## src/rtl/uart_tx_arbiter.sv

```systemverilog
// uart_tx_arbiter: round-robin sharing of one UART transmitter among four byte requesters
module uart_tx_arbiter #(
    parameter int TIMEOUT_CYCLES = 16000,
    parameter int CNT_W          = 15
) (
    input  logic        tck,
    input  logic        reset,
    input  logic [3:0]  req,
    input  logic [31:0] req_data,
    output logic [3:0]  ack,
    output logic        uart_tx_enable,
    output logic [7:0]  uart_tx_data,
    input  logic        uart_tx_done,
    output logic [1:0]  grant_id,
    output logic        busy,
    output logic        timeout_err,
    input  logic        err_clear
);
    typedef enum logic [1:0] {IDLE, START, WAIT} state_t;
    state_t           state_q, state_d;
    logic [3:0]       ack_q, ack_d;
    logic [7:0]       data_q, data_d;
    logic [1:0]       grant_q, grant_d, last_q, last_d;
    logic [CNT_W-1:0] wd_q, wd_d;
    logic             err_q, err_d;
    logic [1:0]       pick, cand;
    logic             found;
    logic             expired;
    assign expired = (wd_q == CNT_W'(TIMEOUT_CYCLES - 1));
    // search last_grant+1 .. last_grant+4 and keep the first requester found
    always_comb begin
        pick  = 2'd0;
        cand  = 2'd0;
        found = 1'b0;
        for (int i = 1; i <= 4; i++) begin
            cand = last_q + 2'(i);
            if (!found && req[cand]) begin
                pick  = cand;
                found = 1'b1;
            end
        end
    end
    // next-state: grant in IDLE, one-cycle enable in START, wait for done or watchdog in WAIT
    always_comb begin
        state_d = state_q;
        ack_d   = 4'b0000;
        data_d  = data_q;
        grant_d = grant_q;
        last_d  = last_q;
        wd_d    = wd_q;
        err_d   = err_clear ? 1'b0 : err_q;
        case (state_q)
            IDLE: if (found) begin
                data_d  = req_data[{pick, 3'b000} +: 8];
                grant_d = pick;
                state_d = START;
            end
            START: begin
                wd_d    = '0;
                state_d = WAIT;
            end
            WAIT: begin
                wd_d = wd_q + 1'b1;
                if (uart_tx_done) begin
                    ack_d   = 4'b0001 << grant_q;
                    last_d  = grant_q;
                    state_d = IDLE;
                end else if (expired) begin
                    err_d   = 1'b1;
                    last_d  = grant_q;
                    state_d = IDLE;
                end
            end
            default: state_d = IDLE;
        endcase
    end
    // state register; last_q resets to 3 so requester 0 is searched first
    always_ff @(posedge tck or negedge reset) begin
        if (!reset) begin
            state_q <= IDLE;
            ack_q   <= 4'b0000;
            data_q  <= 8'h00;
            grant_q <= 2'd0;
            last_q  <= 2'd3;
            wd_q    <= '0;
            err_q   <= 1'b0;
        end else begin
            state_q <= state_d;
            ack_q   <= ack_d;
            data_q  <= data_d;
            grant_q <= grant_d;
            last_q  <= last_d;
            wd_q    <= wd_d;
            err_q   <= err_d;
        end
    end
    assign ack            = ack_q;
    assign uart_tx_enable = (state_q == START);
    assign uart_tx_data   = data_q;
    assign grant_id       = grant_q;
    assign busy           = (state_q != IDLE);
    assign timeout_err    = err_q;
endmodule
```

## config.mk

```make
export PLATFORM = ihp-sg13g2
export DESIGN_NAME = uart_tx_arbiter
export DESIGN_NICKNAME = d
export VERILOG_FILES = /design/src/rtl/uart_tx_arbiter.sv
export SDC_FILE = /design/constraint.sdc
export NUM_CORES = 1
export LEC_CHECK = 0
export BUFFER_PORTS_ARGS = -buffer_cell sg13g2_buf_4
export CORE_ASPECT_RATIO = 1.5
export CORE_MARGIN = 24
export CORE_UTILIZATION = 50
export DETAILED_ROUTE_END_ITERATION = 16
export GPL_TIMING_DRIVEN = 0
export MAX_ROUTING_LAYER = Metal4
export PLACE_DENSITY = 0.84
export SYNTH_ARGS = -nofsm -noshare
export SYNTH_HDL_FRONTEND = slang
export SYNTH_SLANG_ARGS = --single-unit
```

## constraint.sdc

```tcl
create_clock -name tck -period 1.4 [get_ports tck]
set_input_delay 0.28 -clock tck [delete_from_list [all_inputs] [get_ports tck]]
set_output_delay 0.28 -clock tck [all_outputs]
set_load 0.01 [all_outputs]
```

==> results of run 1 <==
## per-stage QoR
| stage | cell area (µm²) | std cells | total power, mW |
|---|---|---|---|
| finish | 5621 | 403 | 4.149 |
| global route | 5621 | 403 | 4.390 |
| CTS | 5443 | 396 | 3.927 |
| detailed placement | 5133 | 375 | 3.287 |
| global placement | 4952 | 350 | 3.156 |
| floorplan | 4139 | 294 | 2.628 |
## worst max path at each step
stage | startpoint | end | slack, ns
global placement | req[1] | uart_tx_data[0]$_DFFE_PN0P_ | -0.09
floorplan | req[3] | uart_tx_data[5]$_DFFE_PN0P_ | 0.17
global route | last_q[0]$_DFFE_PN1P_ | uart_tx_data[5]$_DFFE_PN0P_ | -0.08
CTS | last_q[1]$_DFFE_PN1P_ | uart_tx_data[0]$_DFFE_PN0P_ | 0.0008
finish | last_q[0]$_DFFE_PN1P_ | uart_tx_data[5]$_DFFE_PN0P_ | -0.0002
detailed placement | req[1] | uart_tx_data[0]$_DFFE_PN0P_ | -0.50
## critical path, cell delays in order (launching register included)
cell	delay, ns
dfrbpq_2	0.19
and2_1	0.07
buf_4	0.08
buf_8	0.08
or3_1	0.18
buf_8	0.10
a22oi_1	0.10
buf_4	0.13
buf_8	0.08
buf_16	0.07
nand4_1	0.12
nand4_1	0.08
## registers in the layout, summed over array words and instances (netlist names)
name and flops:
grant_id 2, state_q 2, wd_q 15, uart_tx_data 8, timeout_err 1, last_q 2
ack 4
## area by class of cell
class | instances | area share [%]
plain buffers | 16 | 3.357
repair buffers | 97 | 23.31
flip-flops and latches | 34 | 29.79
clock buffers | 9 | 2.324
multi-input cells | 225 | 39.06
clock inverters | 6 | 0.5810
inverters | 16 | 1.582
## cell usage after synthesis (all sizes together)
master,count
nor2b,11
nor3,3
a21o,1
nor4,7
nand3b,4
or3,10
and3,4
and4,1
o21ai,47
dfrbpq,34
nand3,27
or2,5
nand2,25
a21oi,17
mux2,7
nor2,17
nand2b,4
a22oi,2
buf,19
and2,14
inv,16
a221oi,1
nand4,18
## repair_timing
item                       in CTS  in global routing
cloned                          0                  0
setup buffers                   6                 10
setup endpoints to repair      12                 17
resized for setup              24                 20
pin swaps                       8                 16
## cell families after synthesis
kind of cell	Yosys count
multiplexers	7
AO/OA/AOI/OAI	68
flip-flops	34
AND/OR/NAND/NOR	150
buffers and inverters	35
## where the power goes
part	switching (mW)	internal, mW	total [mW]
registers	0.138	1.66	1.80
logic	0.913	0.948	1.86
clock network	0.240	0.248	0.489
## layer usage
metal	wire length [µm]	vias to the layer above	track usage (%)
Metal1	-	1297	-
Metal2	5720	1198	20.12
Metal3	4288	140	10.70
Metal4	676	0	0.1630
Metal5	0	-	-
==> impl_metrics.ini, run 1 <==
[sta]
setup_violations = 1
maxSlewHeadroom_pct = 87.09
clock_skew_ns = 0.004773
finalWorstSetupSlack_ns = -0.0002439
rsz0062_at_grt = true
hold_violations = 0
period_needed_ns = 1.400
timing.final.crit_share_pct = 100.0
finalSetupTns_ns = -0.0002439
fmax_ghz = 0.7142
worst_pin_slew_ns = 0.3238
slew_violations = 0
hold-worst-slack_ns = 0.2547
drv_fanout = 0

[finish]
final_common_cell = buf_4
utilization_pct = 71.85
drive_above_1_share_pct = 24.57
seqCellArea_um2 = 1675
antenna_cells = 0
fin_nets = 439
num-fill-cells = 370
area_growth_pct = 35.82
multi_input_area_um2 = 2195
final_cell_mix = 68 x buf_4, 47 x o21ai_1, 36 x buf_1, 29 x dfrbpq_1, 27 x nand3_1

[yosys]
synth-compound-area-share_pct = 15.21
synth_area_um2 = 4139
synth-xor-area-share_pct = 0
syn-mean-instance-area_um2 = 14.08
synth_comb_area_leader = simple AND/OR/NAND/NOR gates
synthMuxAreaShare_pct = 3.069
syn_nets = 334
synth.distinct_cells = 29
synth_top_area_share_pct = 40.25
synth_cells = 294
ys_warn_count = 1
ys_seq_area_share_pct = 40.25
synthSimpleGateAreaFrac_pct = 34.55
synth_area_leaders = dfrbpq_1 40%, o21ai_1 10%, nand3_1 5.9%, nand4_1 4.7%, nand2_1 4.4%
netlist.top_cell.by_area = dfrbpq_1
ys_ff_latch = 34

[clocking]
cts_made_buffers = 9
ctsRootBufferMaster = buf_4
clock_latency_ns = 0.22
tritoncts = done
cts_sinks = 34
clockBufferDepth = 2
cts_hold_buf = 0
h-tree-depth = 3
clkTransAtPathRegs_ns = 0.04

[drt]
viasPerCell = 6.538
drc = 0
routed_wl_mm = 10.69
drt_iter0_drc = 215
firstDrtPassIters = 4
wl_per_cell_um = 26.51
vias = 2635
ant_nets = 0

[power]
p_leak_nw = 178.4
ir_worst_vdd_mv = 6.858
powerDensity_nw_per_um2 = 738.1

[worst_setup_path]
cp-end-kind = register
crit_type = reg2reg
r2r_cells = 11
critPathRequiredTime_ns = 1.50
critPathMaxFanout = 8
cp_data_arrival_time_ns = 1.50
reg2reg_to = uart_tx_data[5]$_DFFE_PN0P_
ff2ff_setup_slack_ns = -0.0002
crit_path_start_kind = register
timing.rr.start = last_q[0]$_DFFE_PN1P_

[global_routing]
antenna_found_initial = 0
grt_use_total_pct = 10.35
grt_overflow = 0
grt_max_degree = 9
grt_pass1_wl_mm = 16.45
grt_pass1_vias = 2534

[run]
cap_violations = 0

[die]
io_pins = 57
die_y_um = 159.4
start_util_pct = 52.90
fp.dieW_um = 122.3
fp-row-count = 28
dieArea_um2 = 19500
nWellTaps = 0
coreArea_um2 = 7824

[min_path]
min_to = ack[3]$_DFF_PN0_
holdCritStartpoint = uart_tx_done
hold_depth = 3
hp-class = in2reg

[run_status]
status = finished with violations
violations = negative setup slack

[placement]
dp_hpwl_mm = 7.949
port-buffer-count = 56
place_congestion = 0.6485
dp_slack_ns = -0.4990
Power figures use the tool's default switching activity.
==> run 2: changes to the inputs <==
--- a/config.mk
+++ b/config.mk
@@ -10,7 +10,6 @@
 export CORE_MARGIN = 24
 export CORE_UTILIZATION = 50
 export DETAILED_ROUTE_END_ITERATION = 16
-export GPL_TIMING_DRIVEN = 0
 export MAX_ROUTING_LAYER = Metal4
 export PLACE_DENSITY = 0.84
 export SYNTH_ARGS = -nofsm -noshare
==> constraint.sdc (replaced) <==
create_clock -name tck -period 1.5 [get_ports tck]
set_input_delay 0.3 -clock tck [delete_from_list [all_inputs] [get_ports tck]]
set_output_delay 0.3 -clock tck [all_outputs]
set_load 0.01 [all_outputs]
==> run 2 against run 1 <==
The flow now finishes without violations. Sequential share of layout area up 2.4 points. Critical path type unchanged. Highest routed layer unchanged. Register-to-register slack better by 0.10 ns. Global-route usage down 1.1 points. Clock power down 11%.
==> impl_metrics.ini, run 2 (synthesis gave the netlist of run 1 again) <==
[worst_setup_path]
path_delay_family = simple AND/OR/NAND/NOR gates
reg2reg_to = last_q[0]$_DFFE_PN1P_
cp-end-kind = register
critPathRequiredTime_ns = 1.60
slowest_delay_ns = 0.26
crit_top_cell = nand4_1
critPathMaxFanout = 8
crit_path_start_kind = register
path_cells = nand4_1, nor4_2, nand4_1, a21oi_1, mux2_1
cpMaxStageDelayCell = dfrbpq_1
ff2ff_setup_slack_ns = 0.10
r2r_cells = 5
cp_data_arrival_time_ns = 1.50
cp_num_buf_inv = 0
timing.rr.start = wd_q[1]$_DFFE_PN0P_
crit_type = reg2reg

[sta]
drv_fanout = 0
setup_violations = 0
rsz0062_at_grt = false
timing.final.crit_share_pct = 93.18
slew_violations = 0
period_needed_ns = 1.398
finalWorstSetupSlack_ns = 0.1023
hold_violations = 0
worst_pin_slew_ns = 0.3505
clock_skew_ns = 0.004401
finalSetupTns_ns = 0
fmax_ghz = 0.7155
maxSlewHeadroom_pct = 86.02

[die]
start_util_pct = 52.90
nWellTaps = 0
dieArea_um2 = 19500
io_pins = 57
coreArea_um2 = 7824
die_y_um = 159.4
fp.dieW_um = 122.3
fp-row-count = 28

[clocking]
h-tree-depth = 3
cts_sinks = 34
cts_hold_buf = 0
cts_resized = 0
clkTransAtPathRegs_ns = 0.04
tritoncts = done
cts_made_buffers = 9
clockBufferDepth = 2
clock_latency_ns = 0.21
ctsRootBufferMaster = buf_4
post-cts-setup-buffers = 0

[drt]
drc = 0
wirelength_metal2_mm = 4.938
wl_per_cell_um = 24.09
wl_metal4_um = 495
metal3_length_mm = 3.722
firstDrtPassIters = 4
viasPerCell = 6.232
drt_iter0_drc = 147
ant_nets = 0
routed_wl_mm = 9.155
vias = 2368
highest_layer = Metal4

[placement]
dp_hpwl_mm = 7.513
dp_slack_ns = 0.09981
place_congestion = 0.6631
port-buffer-count = 56

[finish]
registers.top_by_ff_count = wd_q
drive_above_1_share_pct = 18.68
antenna_cells = 0
final_common_cell = buf_4
fin_nets = 416
final_cell_mix = 65 x buf_4, 47 x o21ai_1, 34 x dfrbpq_1, 33 x buf_1, 27 x nand3_1
area_growth_pct = 25.12
largest_reg_flops = 15

[power]
comb_power_share_pct = 37.8
p_leak_nw = 194.2
power.net_switching_mw = 1.044
p_int_mw = 2.347
powerDensity_nw_per_um2 = 654.8
ir_worst_vdd_mv = 6.366
seqPwrFrac_pct = 49.4
swShare_pct = 30.78
p_clk_share_pct = 12.8

[run_status]
status = complete, no violations

[global_routing]
grt_max_degree = 9
antenna_found_initial = 0
grt_use_total_pct = 9.227
grt_overflow = 0
grt_pass1_wl_mm = 14.68
grt_pass1_vias = 2340

[min_path]
hold_depth = 3
holdCritStartpoint = uart_tx_done
hp-class = in2reg
min_to = ack[1]$_DFF_PN0_

[run]
cap_violations = 0
## run 2: how the worst max path moves through the flow
| stage | start | to | slack (ns) | cells past startpoint |
|---|---|---|---|---|
| floorplan | req[3] | uart_tx_data[5]$_DFFE_PN0P_ | 0.25 | 9 |
| global placement | wd_q[0]$_DFFE_PN0P_ | last_q[1]$_DFFE_PN1P_ | 0.12 | 5 |
| detailed placement | wd_q[1]$_DFFE_PN0P_ | last_q[1]$_DFFE_PN1P_ | 0.1 | 5 |
| CTS | wd_q[1]$_DFFE_PN0P_ | last_q[0]$_DFFE_PN1P_ | 0.09 | 5 |
| global route | wd_q[1]$_DFFE_PN0P_ | last_q[1]$_DFFE_PN1P_ | 0.003 | 5 |
| finish | wd_q[1]$_DFFE_PN0P_ | last_q[0]$_DFFE_PN1P_ | 0.10 | 5 |
## run 2: power by group through the flow
stage	sequential (mW)	clock (mW)	combinational (mW)
floorplan	1.67	0	0.785
global placement	1.68	0	1.25
detailed placement	1.69	0	1.28
CTS	1.67	0.451	1.28
global route	1.70	0.493	1.42
finish	1.67	0.434	1.28
## run 2: layer usage
metal	vias to the layer above	global-route usage [%]
Metal1	1235	-
Metal2	1045	17.83
Metal3	88	9.334
Metal4	0	0.4889
Metal5	-	-
## run 2: worst min-delay path, stage by stage
cell     delay [ns]
buf_4          0.06
nand3_1        0.06
nor2_1         0.04
## run 2: per-stage QoR
stage | std cells | cell area [µm²] | total power [mW] | hold WS, ns | utilization (%)
3_3_place_gp | 365 | 5015 | 2.929 | 0.2858 | 64.10
2_1_floorplan | 294 | 4139 | 2.452 | 0.2882 | -
3_5_place_dp | 365 | 5015 | 2.963 | 0.2956 | 64.10
6_report | 380 | 5178 | 3.391 | 0.2814 | 66.19
4_1_cts | 380 | 5178 | 3.406 | 0.2736 | 66.19
5_1_grt | 380 | 5178 | 3.612 | 0.2682 | 66.19
## run 2: final cells by class
cell class                      count  area, µm²
Inverter                           16      87.09
Multi-Input combinational cell    225       2186
Sequential cell                    34       1666
Fill cell                         422       2645
Clock inverter                      6      32.66
Clock buffer                        9      130.6
Timing Repair Buffer               90       1076
